`config.mk`:
```
export PLATFORM = asap7
export DESIGN_NAME = rs_syndrome_flat
export DESIGN_NICKNAME = d
export VERILOG_FILES = /design/src/rtl/rs_syndrome_if.sv /design/src/rtl/rs_syndrome.sv /design/src/flat_wrapper.sv
export SDC_FILE = /design/constraint.sdc
export NUM_CORES = 1
export LEC_CHECK = 0
export ABC_AREA = 1
export BUFFER_PORTS_ARGS = -buffer_cell BUFx2_ASAP7_75t_R
export CAP_MARGIN = 20
export CORE_MARGIN = 1
export CORE_UTILIZATION = 60
export CORNER = TC
export CTS_BUF_LIST = BUFx8_ASAP7_75t_R
export DETAILED_ROUTE_END_ITERATION = 12
export HOLD_SLACK_MARGIN = 10.0
export PLACE_DENSITY = 0.87
export SLEW_MARGIN = 20
export SYNTH_ARGS = -nofsm -noshare
export SYNTH_HDL_FRONTEND = slang
export SYNTH_SLANG_ARGS = --single-unit
```
`constraint.sdc`:
```
# times in ps, capacitances in fF
create_clock -name clk -period 1095 [get_ports clk]
set_clock_uncertainty 10 [all_clocks]
set_input_delay 219 -clock clk [delete_from_list [all_inputs] [get_ports clk]]
set_output_delay 219 -clock clk [all_outputs]
set_load 1 [all_outputs]
```
`src/rtl/rs_syndrome_if.sv`:
```
// rs_syndrome_if: symbol stream in, syndrome set out, for the RS(255,239)
// receive front end.
//   master : symbol source; drives din/din_valid/din_sop and observes results
//   slave  : syndrome block; consumes symbols and drives syn/syn_valid/
//            syn_nz/frame_err
// syn carries 16 syndromes, S_j in bits [8j+7:8j].
interface rs_syndrome_if;
    logic [7:0]   din;
    logic         din_valid;
    logic         din_sop;
    logic [127:0] syn;
    logic         syn_valid;
    logic         syn_nz;
    logic         frame_err;

    modport master (
        output din, din_valid, din_sop,
        input  syn, syn_valid, syn_nz, frame_err
    );

    modport slave (
        input  din, din_valid, din_sop,
        output syn, syn_valid, syn_nz, frame_err
    );
endinterface

```
`src/rtl/rs_syndrome.sv`:
```
// rs_syndrome: RS(255,239) syndrome calculator over GF(2^8), poly 0x11D.
// Symbols arrive highest degree first; accumulator j runs Horner's rule
// with the constant alpha^j, so after N symbols acc_j = r(alpha^j).
// Ports:
//   clk  - rising-edge clock
//   rst  - asynchronous, active-high reset
//   bus  - rs_syndrome_if.slave: din/din_valid/din_sop in;
//          syn (16 x 8 bit), syn_valid, syn_nz, frame_err out (all registered)
module rs_syndrome #(
    parameter int N    = 255,
    parameter int NSYN = 16
) (
    input  logic          clk,
    input  logic          rst,
    rs_syndrome_if.slave  bus
);

    localparam int                CNT_W    = $clog2(N);
    localparam logic [CNT_W-1:0]  CNT_ZERO = CNT_W'(0);
    localparam logic [CNT_W-1:0]  CNT_ONE  = CNT_W'(1);
    localparam logic [CNT_W-1:0]  CNT_LAST = CNT_W'(N - 1);

    typedef enum logic [0:0] {
        ST_IDLE  = 1'b0,
        ST_FRAME = 1'b1
    } state_t;

    // Multiply by alpha: shift left, fold x^8 back as x^4+x^3+x^2+1.
    function automatic logic [7:0] mul_alpha(input logic [7:0] x);
        return {x[6:0], 1'b0} ^ (x[7] ? 8'h1d : 8'h00);
    endfunction

    // Multiply by alpha^pw; pw is always an elaboration constant here, so
    // this collapses to a fixed XOR network.
    function automatic logic [7:0] mul_alpha_pow(input logic [7:0] x,
                                                 input int unsigned pw);
        logic [7:0] r;
        r = x;
        for (int unsigned k = 0; k < pw; k++) begin
            r = mul_alpha(r);
        end
        return r;
    endfunction

    state_t                      state_r, state_s;
    logic [CNT_W-1:0]            cnt_r, cnt_s;
    logic [NSYN-1:0][7:0]        acc_r, acc_s;
    logic [NSYN-1:0][7:0]        horner_s;
    logic [NSYN-1:0][7:0]        syn_r, syn_s;
    logic                        syn_nz_r, syn_nz_s;
    logic                        syn_valid_r, syn_valid_s;
    logic                        frame_err_r, frame_err_s;

    // One Horner step per syndrome: acc_j * alpha^j + din.
    for (genvar j = 0; j < NSYN; j++) begin : g_horner
        assign horner_s[j] = mul_alpha_pow(acc_r[j], j) ^ bus.din;
    end

    // Next-state and next-output logic for frame tracking and accumulation.
    always_comb begin
        state_s     = state_r;
        cnt_s       = cnt_r;
        acc_s       = acc_r;
        syn_s       = syn_r;
        syn_nz_s    = syn_nz_r;
        syn_valid_s = 1'b0;
        frame_err_s = 1'b0;
        if (bus.din_valid) begin
            if (bus.din_sop) begin
                // A sop inside a running frame drops that frame and flags it.
                frame_err_s = (state_r == ST_FRAME) && (cnt_r != CNT_ZERO);
                acc_s       = {NSYN{bus.din}};
                cnt_s       = CNT_ONE;
                state_s     = ST_FRAME;
            end else if (state_r == ST_IDLE) begin
                // Stray symbol outside a frame: flag it, change nothing else.
                frame_err_s = 1'b1;
            end else if (cnt_r == CNT_LAST) begin
                syn_s       = horner_s;
                syn_nz_s    = |horner_s;
                syn_valid_s = 1'b1;
                cnt_s       = CNT_ZERO;
                state_s     = ST_IDLE;
            end else begin
                acc_s = horner_s;
                cnt_s = cnt_r + CNT_ONE;
            end
        end else begin
            // Gap cycle: everything holds.
            state_s = state_r;
        end
    end

    // State and output registers.
    always_ff @(posedge clk or posedge rst) begin
        if (rst) begin
            state_r     <= ST_IDLE;
            cnt_r       <= CNT_ZERO;
            acc_r       <= '0;
            syn_r       <= '0;
            syn_nz_r    <= 1'b0;
            syn_valid_r <= 1'b0;
            frame_err_r <= 1'b0;
        end else begin
            state_r     <= state_s;
            cnt_r       <= cnt_s;
            acc_r       <= acc_s;
            syn_r       <= syn_s;
            syn_nz_r    <= syn_nz_s;
            syn_valid_r <= syn_valid_s;
            frame_err_r <= frame_err_s;
        end
    end

    assign bus.syn       = syn_r;
    assign bus.syn_nz    = syn_nz_r;
    assign bus.syn_valid = syn_valid_r;
    assign bus.frame_err = frame_err_r;

endmodule

```
`src/flat_wrapper.sv`:
```
// flat-port wrapper written by rule: the top's interface ports become plain ports
module rs_syndrome_flat 
#(
    parameter int N    = 255,
    parameter int NSYN = 16
)
  (clk, rst, bus_din, bus_din_valid, bus_din_sop, bus_syn, bus_syn_valid, bus_syn_nz, bus_frame_err);
  rs_syndrome_if bus_i ();
  input  logic clk;
  input  logic rst;
  input wire logic [$bits(bus_i.din)-1:0] bus_din;
  input wire logic [$bits(bus_i.din_valid)-1:0] bus_din_valid;
  input wire logic [$bits(bus_i.din_sop)-1:0] bus_din_sop;
  output wire logic [$bits(bus_i.syn)-1:0] bus_syn;
  output wire logic [$bits(bus_i.syn_valid)-1:0] bus_syn_valid;
  output wire logic [$bits(bus_i.syn_nz)-1:0] bus_syn_nz;
  output wire logic [$bits(bus_i.frame_err)-1:0] bus_frame_err;
  assign bus_i.din = bus_din;
  assign bus_i.din_valid = bus_din_valid;
  assign bus_i.din_sop = bus_din_sop;
  assign bus_syn = bus_i.syn;
  assign bus_syn_valid = bus_i.syn_valid;
  assign bus_syn_nz = bus_i.syn_nz;
  assign bus_frame_err = bus_i.frame_err;
  rs_syndrome #(.N(N), .NSYN(NSYN)) u_core (.clk(clk), .rst(rst), .bus(bus_i));
endmodule
```
## Word-level counts from Yosys, hierarchy flattened

Index checks and enable logic that the tools add are counted.

| word-level totals | value |
|---|---|
| RAM bits | 0 |
| memory bits (read-only) | 0 |
| bits in latches | 0 |
| input port bits | 12 |
| memories kept | 0 |
| flip-flop bits (word level) | 268 |
| output and inout port bits | 131 |

| cells by class | value |
|---|---|
| magnitude comparators | 0 |
| equality and inequality tests | 2 |
| bitwise logic cells | 137 |
| reduce and logical (&&, ||, !) cells | 7 |
| shift-type cells | 0 |
| multiplexer cells | 136 |
| add/sub/neg operators | 1 |
| $mul | 0 |
| divide/modulo/power cells | 0 |

Operators with widths:

| operator | number |
|---|---|
| 8-bit bitwise XOR | 136 |
| 5-bit 2-to-1 mux | 120 |
| 128-bit 2-to-1 mux | 3 |
| 128-bit OR reduction | 1 |
| 8-bit 2-to-1 mux | 3 |
| 1-bit 2-to-1 mux | 10 |
| 8-bit by 1-bit adder with 8-bit output, second input constant | 1 |
| 8-bit == test, second input constant | 1 |
| 8-bit nonzero test | 1 |
| 4-bit AND reduction | 1 |
| 3-bit AND reduction | 1 |
| 2-bit inequality test, second input constant | 1 |
| 2-bit AND reduction | 1 |
| 2-bit nonzero test | 1 |
| 1-bit logical AND | 1 |
| 1-bit inverter | 1 |

## Longest topological paths before layout

Gate-level depths: netlist (run 1).

| depth | value |
|---|---|
| word-level depth | 34 |
| depth in mapped cells | 14 |
| depth with buffers taken out | 13 |

## Worst setup path before layout (run 1)

No wires, ideal clock.

| timing | value |
|---|---|
| kind | input-to-reg |
| start | input port bus_din[6] |
| end | register u_core.syn_nz_r (netlist: u_core.bus.syn_nz) |
| arrival | 457.8 ps |
| setup slack | 604.1 ps |
| cell stages on the path | 13 |
| setup time | 23.2 ps |
| path buffers | 2 |
| cell sequence | BUFx3 -> BUFx6f -> XOR2x2 -> XOR2x2 -> NAND2x1 -> NOR2x1 -> NAND2x1 -> NOR2x1 -> NAND2x1 -> NOR3x1 -> NAND3x1 -> NOR2x1 -> AOI21x1 |

| between the ends | value |
|---|---|
| cells in the longest elaborated chain, start to end | 2 |
| elaborated cells between the ends (all ways) | 17 |

RTL lines:

| what | line | text |
|---|---|---|
| start, declared | flat_wrapper.sv:11 | `input wire logic [$bits(bus_i.din)-1:0] bus_din;` |
| 8-bit bitwise XOR | rs_syndrome.sv:56 | `assign horner_s[j] = mul_alpha_pow(acc_r[j], j) ^ bus.din;` |
| 128-bit OR reduction (*) | rs_syndrome.sv:80 | `syn_nz_s = \|horner_s;` |
| end signal, assigned | rs_syndrome.sv:109 | `syn_nz_r <= syn_nz_s;` |
| end, declared | rs_syndrome.sv:50 | `logic syn_nz_r, syn_nz_s;` |

Mark *: on every way between the ends. The rest lies on a longest branch, timed or not.
A chain may end at the register's enable or synchronous reset.

## Worst setup path after layout (run 1)

| timing | value |
|---|---|
| start | input port bus_din_sop |
| end | register u_core.acc_r[112] in the netlist's numbering |

| between the ends | value |
|---|---|
| cells in the longest elaborated chain, start to end | 2 |
| elaborated cells between the ends (all ways) | 4 |

RTL lines:

| what | line | text |
|---|---|---|
| start, declared | flat_wrapper.sv:13 | `input wire logic [$bits(bus_i.din_sop)-1:0] bus_din_sop;` |
| 2-bit inequality test (no source line) or 2-bit nonzero test (tied branches) | n/a |  |
| 3-bit AND reduction (no source line) | n/a |  |
| end signal, assigned | rs_syndrome.sv:107 | `acc_r <= acc_s;` |
| end, declared | rs_syndrome.sv:47 | `logic [NSYN-1:0][7:0] acc_r, acc_s;` |

Parallel ways exist; a longest one is shown, timed or not.

==> impl_metrics.env, run 1 <==
export IMPL_grt_overflow=0
export IMPL_syn_avg_cell_area_um2=0.148
export IMPL_hold_depth=1
export IMPL_hold_start="u_core.acc_r[7]"
export IMPL_critPathTopFamily="buffers and inverters"
export IMPL_synthTopCellsByArea="DFFASRHQNx1, XOR2x2, AOI22x1"
export IMPL_gp_congestion=0.585
export IMPL_num_rows=76
export IMPL_maxCapViolCount=0
export IMPL_cp_arrival_ps=714
export IMPL_grt_setup_unrepaired="no"
export IMPL_r2r_start="u_core.cnt_r[0]"
export IMPL_post_route_min_period_ps=664
export IMPL_core_area_um2=424
export IMPL_synthesis_area_um2=258
export IMPL_ys_types=27
export IMPL_antenna_left=0
export IMPL_slew_viol_final=0
export IMPL_holdWs_ps=50.4
export IMPL_numCtsBuffers=31
export IMPL_outcome="completed"
export IMPL_dr_wl_m4_um=853
export IMPL_h_tree_depth=1
export IMPL_drt_iter0_markers=382
export IMPL_ys_async_sr_fraction_pct=100
export IMPL_start_util_pct=60.8
export IMPL_hold_viol=0
export IMPL_grt_start_max_net_pins=117
export IMPL_postSynthCellCount=1742
export IMPL_slowest_stage="BUFx6f"
export IMPL_crit_fanout=94
export IMPL_fin_ws_ps=431
export IMPL_clock_latency_ps=91
export IMPL_die_area_um2=517
export IMPL_synth_seq_cells=268
export IMPL_dr_total_vias=16500
export IMPL_worstHoldPathType="flop to flop"
export IMPL_cts_setup_buffers=0
export IMPL_setup_tns_ps=0
export IMPL_hpwl_mm=3.94
export IMPL_hold_buffers=0
export IMPL_clkSlewWorstSetupHoldPaths_ps=17
export IMPL_nNetsFinal=2114
export IMPL_die_h_um=22.7
export IMPL_slowest_delay_ps=82
export IMPL_r2r_slack_ps=604
export IMPL_fin_crit_sh_pct=60.6
export IMPL_cts_sinks=268
export IMPL_cp_required_ps=1145
export IMPL_synth_top_area_share_pct=39.4
export IMPL_crit_type="input port to flop"
export IMPL_max_slew_margin_pct=12.7
export IMPL_cts_tree="built"
export IMPL_min_to="u_core.acc_r[7]"
export IMPL_routed_top_layer="M5"
export IMPL_endpoint_kind="flop"
export IMPL_finalSetupViolCount=0
export IMPL_reg2reg_to="u_core.acc_r[112]"
export IMPL_clock_fmax_ghz=1.51
export IMPL_fp_dieW_um=22.7
export IMPL_synth_ff_type="DFFASRHQNx1"
export IMPL_cts_root_buf="BUFx8"
export IMPL_tightest_slew_ps=279
export IMPL_drt_first_pass_iters=4
export IMPL_grt_usage_pct=13.0
export IMPL_utilization_pct=67.6
export IMPL_drt_total_wl_mm=5.58
export IMPL_syn_to_final_growth_pct=11.3
export IMPL_synth_top_area_cell="DFFASRHQNx1"
export IMPL_cts_path_max_buffers=3
export IMPL_drc_errors=0
export IMPL_path_depth=7
export IMPL_wl_per_cell_um=2.45
export IMPL_wirelength_m2_mm=1.81
export IMPL_cp_cell_sequence="BUFx2 -> INVx4 -> NAND2x1 -> AND2x2 -> INVx5 -> BUFx6f -> AOI22x1"
export IMPL_drive_gt1_share_pct=30.1
export IMPL_place_ws_ps=383
export IMPL_post_cts_resized=0
export IMPL_yosys_warnings=1
export IMPL_first_global_vias=14900
export IMPL_m3WireLength_mm=2.78
export IMPL_grt_pass1_wl_mm=8.44
export IMPL_io_pins=143
export IMPL_ys_seq_area_share_pct=39.4
export IMPL_path_buf_inv=4
export IMPL_antennaDiodeCount=0
export IMPL_place_port_buffers=142
export IMPL_cp_start_kind="input port"
export IMPL_via_per_inst=7.24
export IMPL_r2r_cells=8
-- cell type report --
cell class / instances / area [um2]
tie cells: 268 / 11.7
inverters: 229 / 10.2
well taps: 152 / 4.43
clock buffers: 42 / 7.35
multi-input cells: 1154 / 139
clock inverters: 15 / 0.875
repair buffers: 150 / 11.7
flip-flops and latches: 268 / 102
fillers: 2022 / 137
-- placed cells by master, fill, tap and decap left out, types with 12 or more instances in the layout --
master         n
OAI21x1       15
OA21x2        12
BUFx8         42
XOR2x1        12
AOI22x1      128
TIEHIx1      268
BUFx2        142
AO21x1       132
AOI21x1       21
XNOR2x2       46
OR2x2         34
NAND2x1      185
INVx1        232
DFFASRHQNx1  268
XOR2x2       333
NOR2x1       203
-- per-layer routing --
| layer | track usage, % | vias up |
|---|---|---|
| M3 | 26.7 | 1271 |
| M6 | 0 | 0 |
| M2 | 31.3 | 9240 |
| M5 | 2.19 | 0 |
| M4 | 3.60 | 147 |
| M7 | 0 | - |
| M1 | - | 5829 |
-- worst max-delay path by stage --
stage | start | to | slack (ps)
after floorplan | rst | u_core.acc_r[0] | 126
after global placement | bus_din_sop | u_core.acc_r[108] | 387
after detailed placement | bus_din_sop | u_core.acc_r[115] | 383
after CTS | bus_din_sop | u_core.acc_r[112] | 467
after global routing | bus_din_sop | u_core.acc_r[112] | 435
final | bus_din_sop | u_core.acc_r[112] | 431
-- Yosys cell counts (3+ instances only) --
cell type	instances
XOR2x2	333
DFFASRHQNx1	268
INVx1	227
NOR2x1	203
NAND2x1	185
AO21x1	132
AOI22x1	128
BUFx2	73
XNOR2x2	46
OR2x2	34
AOI21x1	21
OAI21x1	15
OA21x2	12
XOR2x1	12
BUFx3	11
AND2x2	10
AND3x1	7
NAND3x1	5
NOR3x1	5
BUFx6f	4
OR4x1	3
-- worst register-to-register path, stage by stage (launching register included) --
cell and delay [ps]:
DFFASRHQNx1 66, INVx1 25, OR4x1 40, NOR2x1 23, NAND2x1 14, AND2x2 42, INVx5 46, BUFx6f 110
AOI22x1 101
-- cell families (layout without fill, tap and decap cells) --
family	count (synthesis)	in the layout	synth area share, %
xor gates and xnor gates	391	391	24.4
AOI/OAI and AO/OA	310	310	13.9
and+or+nand+nor	453	453	15.7
buffers and inverters	319	436	6.65
other	1	268	0.0170
DFF	268	268	39.4
-- state kept, by name (all words and copies together) (netlist names) --
| signal | count |
|---|---|
| u_core.acc_r | 128 |
| u_core.bus.syn | 128 |
| u_core.cnt_r | 8 |
| u_core.bus.frame_err | 1 |
| u_core.bus.syn_nz | 1 |
| u_core.bus.syn_valid | 1 |
| u_core.state_r | 1 |
-- metrics by stage --
stage / std cells / instance area (um2)
2_1_floorplan: 2009 / 270
3_3_place_gp: 2220 / 278
3_5_place_dp: 2220 / 278
4_1_cts: 2277 / 287
5_1_grt: 2278 / 287
6_report: 2278 / 287
Power of run 1 is left out: the tool's default activity adds up to more than one toggle a clock period on the data nets, which glitch-free logic cannot reach.
==> run 2, diff against run 1 <==
--- a/config.mk
+++ b/config.mk
@@ -5,16 +5,16 @@
 export SDC_FILE = /design/constraint.sdc
 export NUM_CORES = 1
 export LEC_CHECK = 0
-export ABC_AREA = 1
+export ABC_AREA = 0
 export BUFFER_PORTS_ARGS = -buffer_cell BUFx2_ASAP7_75t_R
 export CAP_MARGIN = 20
 export CORE_MARGIN = 1
-export CORE_UTILIZATION = 60
+export CORE_UTILIZATION = 56
 export CORNER = TC
 export CTS_BUF_LIST = BUFx8_ASAP7_75t_R
 export DETAILED_ROUTE_END_ITERATION = 12
 export HOLD_SLACK_MARGIN = 10.0
-export PLACE_DENSITY = 0.87
+export PLACE_DENSITY = 0.86
 export SLEW_MARGIN = 20
 export SYNTH_ARGS = -nofsm -noshare
 export SYNTH_HDL_FRONTEND = slang
==> constraint.sdc (replaced) <==
# times in ps, capacitances in fF
create_clock -name clk -period 580 [get_ports clk]
set_clock_uncertainty 10 [all_clocks]
set_input_delay 116 -clock clk [delete_from_list [all_inputs] [get_ports clk]]
set_output_delay 116 -clock clk [all_outputs]
set_load 1 [all_outputs]
==> run 2 against run 1 <==
  * The flow now finishes with violations (max-slew violations)
  * Wire length rose by 2.4%
  * Global-route usage fell by 0.17 points
  * First-iteration DRC count rose by 44%
  * Cell count fell by 7.6%
  * Worst hold slack got worse by 18 ps
  * Die area rose by 1.2%
  * Sequential share of layout area rose by 2.0 points
  * Non-clock buffer count rose by 26
  * Critical path type is now flop to flop
  * Critical endpoint is now u_core.acc_r[72]
  * Highest routed layer is now M6
==> impl_metrics.env, run 2 <==
export IMPL_outcome="finished with violations"
export IMPL_failed_checks="max-slew violations"
export IMPL_cp_required_ps=635
export IMPL_drt_iter0_markers=549
export IMPL_fp_dieW_um=22.9
export IMPL_grt_setup_unrepaired="no"
export IMPL_layout_common_cells="DFFASRHQNx1, TIEHIx1, XNOR2x2"
export IMPL_pwr_share_comb_pct=62.5
export IMPL_antenna_left=0
export IMPL_max_slew_margin_pct=-28.5
export IMPL_clock_latency_ps=87
export IMPL_synth_ff_type="DFFASRHQNx1"
export IMPL_numCtsBuffers=31
export IMPL_dr_total_vias=16600
export IMPL_gp_congestion=0.642
export IMPL_post_cts_resized=0
export IMPL_ys_top_cells_by_count="DFFASRHQNx1, XNOR2x2, INVx1, AO21x1, NOR2x1"
export IMPL_antennaDiodeCount=0
export IMPL_hold_viol=0
export IMPL_p_leak_uw=0.184
export IMPL_h_tree_depth=1
export IMPL_slew_viol_final=51
export IMPL_ys_async_sr_fraction_pct=100
export IMPL_syn_avg_cell_area_um2=0.155
export IMPL_endpoint_kind="flop"
export IMPL_start_util_pct=56.3
export IMPL_hpwl_mm=4.17
export IMPL_nNetsFinal=1942
export IMPL_synthTopCellsByArea="DFFASRHQNx1, XNOR2x2, AOI21x1"
export IMPL_finalSetupViolCount=0
export IMPL_post_route_min_period_ps=513
export IMPL_cp_arrival_ps=568
export IMPL_swShare_pct=40.8
export IMPL_place_port_buffers=142
export IMPL_via_per_inst=7.87
export IMPL_power_density_nw_per_um2=12200
export IMPL_power_frac_seq_pct=24.4
export IMPL_synthesis_area_um2=244
export IMPL_grt_usage_pct=12.8
export IMPL_cts_sinks=268
export IMPL_cp_start_kind="flop"
export IMPL_drive_gt1_share_pct=35.0
export IMPL_r2r_slack_ps=67
export IMPL_crit_fanout=85
export IMPL_maxCapViolCount=0
export IMPL_cts_path_max_buffers=3
export IMPL_m3WireLength_mm=2.80
export IMPL_synth_seq_cells=268
export IMPL_p_int_uw=1960
export IMPL_num_rows=77
export IMPL_grt_pass1_wl_mm=8.55
export IMPL_utilization_pct=62.6
export IMPL_core_area_um2=433
export IMPL_first_global_vias=14500
export IMPL_synth_top_area_cell="DFFASRHQNx1"
export IMPL_dr_wl_m4_um=946
export IMPL_synth_top_area_share_pct=41.6
export IMPL_wirelength_m2_mm=1.80
export IMPL_setup_tns_ps=0
export IMPL_synth_most_common_cell="DFFASRHQNx1"
export IMPL_grt_start_max_net_pins=152
export IMPL_worstHoldPathType="input port to asynchronous set/reset pin"
export IMPL_ys_seq_area_share_pct=41.6
export IMPL_postSynthCellCount=1570
export IMPL_cts_tree="built"
export IMPL_ys_types=39
export IMPL_tightest_slew_ps=411
export IMPL_drt_total_wl_mm=5.72
export IMPL_die_area_um2=523
export IMPL_yosys_warnings=1
export IMPL_clkSlewWorstSetupHoldPaths_ps=17
export IMPL_clkPwrFrac_pct=13.0
export IMPL_hold_buffers=0
export IMPL_crit_type="flop to flop"
export IMPL_fin_crit_sh_pct=88.4
export IMPL_wl_per_cell_um=2.71
export IMPL_grt_overflow=0
export IMPL_cts_setup_buffers=0
export IMPL_power_switching_uw=1350
export IMPL_clock_fmax_ghz=1.95
export IMPL_syn_to_final_growth_pct=11.2
export IMPL_holdWs_ps=32.3
export IMPL_drt_first_pass_iters=6
export IMPL_cts_root_buf="BUFx8"
export IMPL_drc_errors=0
export IMPL_io_pins=143
export IMPL_die_h_um=22.9
export IMPL_max_vdd_ir_drop_mv=5.44
## run 2: cell types whose count changed after synthesis, moves of 20 or more
cell and delta:
NOR2x1 -72, AND4x1 +20, AOI21x1 +95, OA211x2 +96, OR3x1 +23, XOR2x2 -249, XNOR2x2 +186, AND3x1 +23
AOI22x1 -126, OR2x2 -29, INVx1 -67, NAND2x1 -164, AO21x1 +20
## run 2: layout make-up
| type | instances | area (um2) |
|---|---|---|
| sequential | 268 | 102 |
| multi-input combinational | 1024 | 124 |
| tie | 268 | 11.7 |
| clock buffer | 39 | 6.82 |
| tap | 154 | 4.49 |
| clock inverter | 16 | 0.889 |
| timing repair buffer | 176 | 14.4 |
| fill | 1989 | 162 |
| inverter | 161 | 7.16 |
## run 2: path summary, 6_finish.rpt
path,from,endpoint,cells past startpoint
setup reg to reg,u_core.cnt_r[2],u_core.acc_r[72],6
hold / removal,rst,u_core.acc_r[80],2
hold reg to reg,u_core.bus.syn[97],u_core.bus.syn[97],1
max in group asynchronous,rst,u_core.bus.syn[21],3
setup / recovery,u_core.cnt_r[2],u_core.acc_r[72],6
min in group clk,u_core.bus.syn[97],u_core.bus.syn[97],1
## run 2: through the flow
stage	instances	power [uW]	cell area, um2	worst slack (ps)
after detailed placement	2050	2840	263	118
final	2106	3310	271	67.0
after CTS	2105	3270	271	138
after global routing	2106	3370	271	119
after global placement	2050	2810	263	121
after floorplan	1837	2570	256	92.0
## run 2: layer usage
metal,up-vias,GRT usage (%),part of all wire (%)
M3,1663,26.1,49
M2,9207,30.4,31
M6,0,0,0.052
M1,5544,-,-
M4,163,3.88,17
M7,-,0,0
M5,6,2.52,2.9
## run 2: critical path, cell delays in order, from the launching register on
cell and delay (ps):
DFFASRHQNx1 78, OR4x1 43, OR5x1 73, NOR2x2 22
OR2x2 29, BUFx6f 37, OA21x2 68
## run 2: cells by family (layout without fill, tap and decap cells)
logic type,count (synthesis),after routing,share of synthesized area [%]
AOI/OAI and AO/OA,409,409,17.8
buffers and inverters,277,392,7.40
DFF,268,268,41.6
and+or+nand+nor,275,275,10.7
other,1,268,0.0179
xor gates and xnor gates,340,340,22.5
## run 2: power by group through the flow
stage | Combinational [uW] | Sequential (uW) | Clock [uW]
after floorplan | 1800 | 768 | 0
after global placement | 2000 | 811 | 0
after detailed placement | 2020 | 814 | 0
after CTS | 2030 | 805 | 432
after global routing | 2110 | 815 | 448
final | 2070 | 809 | 431
(Power assumes the default switching activity.)
==> run 3, diff against run 2 <==
--- a/config.mk
+++ b/config.mk
@@ -6,6 +6,7 @@
 export NUM_CORES = 1
 export LEC_CHECK = 0
 export ABC_AREA = 0
+export ABC_CLOCK_PERIOD_IN_PS = 580
 export BUFFER_PORTS_ARGS = -buffer_cell BUFx2_ASAP7_75t_R
 export CAP_MARGIN = 20
 export CORE_MARGIN = 1
@@ -14,7 +15,7 @@
 export CTS_BUF_LIST = BUFx8_ASAP7_75t_R
 export DETAILED_ROUTE_END_ITERATION = 12
 export HOLD_SLACK_MARGIN = 10.0
-export PLACE_DENSITY = 0.86
+export PLACE_DENSITY_LB_ADDON = 0.2
 export SLEW_MARGIN = 20
 export SYNTH_ARGS = -nofsm -noshare
 export SYNTH_HDL_FRONTEND = slang
==> run 3 against run 2 <==
  * Clock power rose by 13%
  * Die area did not move
  * Clock-buffer cell count rose by 9
  * Utilization rose by 0.091 points
  * Cell count fell by 0.14%
  * Combinational power barely moved
  * The flow now finishes without violations
  * Critical endpoint is now u_core.acc_r[83]
  * Sequential power barely moved
  * Via count fell by 1.1%
  * Critical path depth rose by 1
==> impl_metrics.env, run 3 (synthesized netlist as in run 2, its figures left out) <==
export IMPL_outcome="completed"
export IMPL_gp_congestion=0.604
export IMPL_die_area_um2=523
export IMPL_num_rows=77
export IMPL_power_frac_seq_pct=23.9
export IMPL_drt_iter0_markers=463
export IMPL_clkSlewWorstSetupHoldPaths_ps=15
export IMPL_crit_end="u_core.acc_r[83]"
export IMPL_hpwl_mm=3.97
export IMPL_grt_start_max_net_pins=158
export IMPL_cts_path_max_buffers=3
export IMPL_fp_dieW_um=22.9
export IMPL_cp_required_ps=626
export IMPL_start_util_pct=56.3
export IMPL_finalSetupViolCount=0
export IMPL_grt_pass1_wl_mm=8.61
export IMPL_utilization_pct=62.7
export IMPL_via_per_inst=7.80
export IMPL_path_depth=7
export IMPL_dr_total_vias=16400
export IMPL_r2r_slack_ps=88
export IMPL_numCtsBuffers=35
export IMPL_core_area_um2=433
export IMPL_endpoint_kind="flop"
export IMPL_p_leak_uw=0.184
export IMPL_cts_sinks=268
export IMPL_worstHoldPathType="input port to asynchronous set/reset pin"
export IMPL_clock_fmax_ghz=2.03
export IMPL_grt_overflow=0
export IMPL_cts_setup_buffers=0
export IMPL_dp_cells=2041
export IMPL_clkPwrFrac_pct=14.5
export IMPL_grt_setup_unrepaired="no"
export IMPL_cp_cell_sequence="OR4x1 -> OR5x1 -> NOR2x2 -> NOR2x1 -> BUFx6f -> OA211x2 -> AOI21x1"
export IMPL_syn_to_final_growth_pct=11.4
export IMPL_drt_total_wl_mm=5.75
export IMPL_reg2reg_to="u_core.acc_r[83]"
export IMPL_h_tree_depth=2
export IMPL_hold_buffers=0
export IMPL_cp_arrival_ps=538
export IMPL_fin_ws_ps=88.1
export IMPL_holdWs_ps=37.5
export IMPL_hold_viol=0
export IMPL_first_global_vias=14200
export IMPL_max_vdd_ir_drop_mv=5.88
export IMPL_antenna_left=0
export IMPL_antennaDiodeCount=0
export IMPL_maxCapViolCount=0
export IMPL_max_slew_margin_pct=25.4
export IMPL_path_buf_inv=1
export IMPL_fin_crit_sh_pct=84.8
export IMPL_slowest_stage="OA211x2"
export IMPL_power_density_nw_per_um2=12400
export IMPL_layout_common_cells="DFFASRHQNx1, TIEHIx1, XNOR2x2"
export IMPL_slew_viol_final=0
export IMPL_io_pins=143
export IMPL_swShare_pct=40.4
export IMPL_p_int_uw=2010
export IMPL_grt_usage_pct=13.2
export IMPL_wl_per_cell_um=2.74
export IMPL_drt_first_pass_iters=7
export IMPL_cts_tree="built"
export IMPL_cp_start_kind="flop"
export IMPL_tightest_slew_ps=239
export IMPL_nNetsFinal=1936
export IMPL_setup_tns_ps=0
export IMPL_r2r_cells=7
export IMPL_crit_type="flop to flop"
export IMPL_slowest_delay_ps=98
export IMPL_critPathTopFamily="simple AND/OR/NAND/NOR gates"
export IMPL_pwr_share_comb_pct=61.6
export IMPL_r2r_start="u_core.cnt_r[1]"
export IMPL_drive_gt1_share_pct=34.8
export IMPL_final_cells=2103
export IMPL_power_switching_uw=1360
export IMPL_place_ws_ps=104
export IMPL_crit_fanout=100
export IMPL_post_route_min_period_ps=492
export IMPL_place_port_buffers=142
export IMPL_die_h_um=22.9
export IMPL_post_cts_resized=0
export IMPL_drc_errors=0
export IMPL_clock_latency_ps=83
export IMPL_setup_worst_path_start="u_core.cnt_r[1]"
export IMPL_cts_root_buf="BUFx8"
## run 3: routing by layer
layer / routed length [um] / global-route usage [%] / vias up / part of all wire [%]
M7: 0 / 0 / - / 0
M6: 0 / 0 / 0 / 0
M5: 160 / 2.92 / 0 / 2.8
M4: 771 / 3.35 / 155 / 13
M3: 2710 / 25.0 / 1310 / 47
M2: 2110 / 33.6 / 9412 / 37
M1: - / - / 5530 / -
## run 3: cell type report
class | instances | area (um2)
Tap cell | 154 | 4.49
Timing Repair Buffer | 166 | 13.5
Multi-Input combinational cell | 1024 | 124
Inverter | 161 | 7.16
Tie cell | 268 | 11.7
Sequential cell | 268 | 102
Clock buffer | 48 | 8.40
Clock inverter | 14 | 0.700
Fill cell | 2303 | 162
## run 3: worst min-delay path by stage
stage,cells after the start,to,from,slack (ps)
5_1_grt,2,u_core.acc_r[83],rst,35
3_5_place_dp,1,u_core.bus.syn[97],u_core.bus.syn[97],50
4_1_cts,2,u_core.acc_r[85],rst,42
6_report,2,u_core.acc_r[83],rst,38
2_1_floorplan,1,u_core.bus.syn_nz,u_core.bus.syn_nz,45
3_3_place_gp,1,u_core.bus.syn[97],u_core.bus.syn[97],48
## run 3: power groups by stage
stage,sequential (uW),clock [uW],combinational (uW)
2_1_floorplan,768,0,1800
3_3_place_gp,810,0,2040
3_5_place_dp,813,0,2050
4_1_cts,804,492,2050
5_1_grt,816,512,2130
6_report,807,488,2080
## run 3: metrics by stage
stage / instance area (um2) / power (uW)
after floorplan: 256 / 2570
after detailed placement: 263 / 2860
final: 272 / 3370
after global routing: 272 / 3460
after global placement: 263 / 2850
after CTS: 272 / 3350
## run 3: worst register-to-register path, stage delays in order, from the launching register on
cell and delay, ps:
DFFASRHQNx1 79, OR4x1 44, OR5x1 73, NOR2x2 23, NOR2x1 20, BUFx6f 35, OA211x2 167, AOI21x1 16
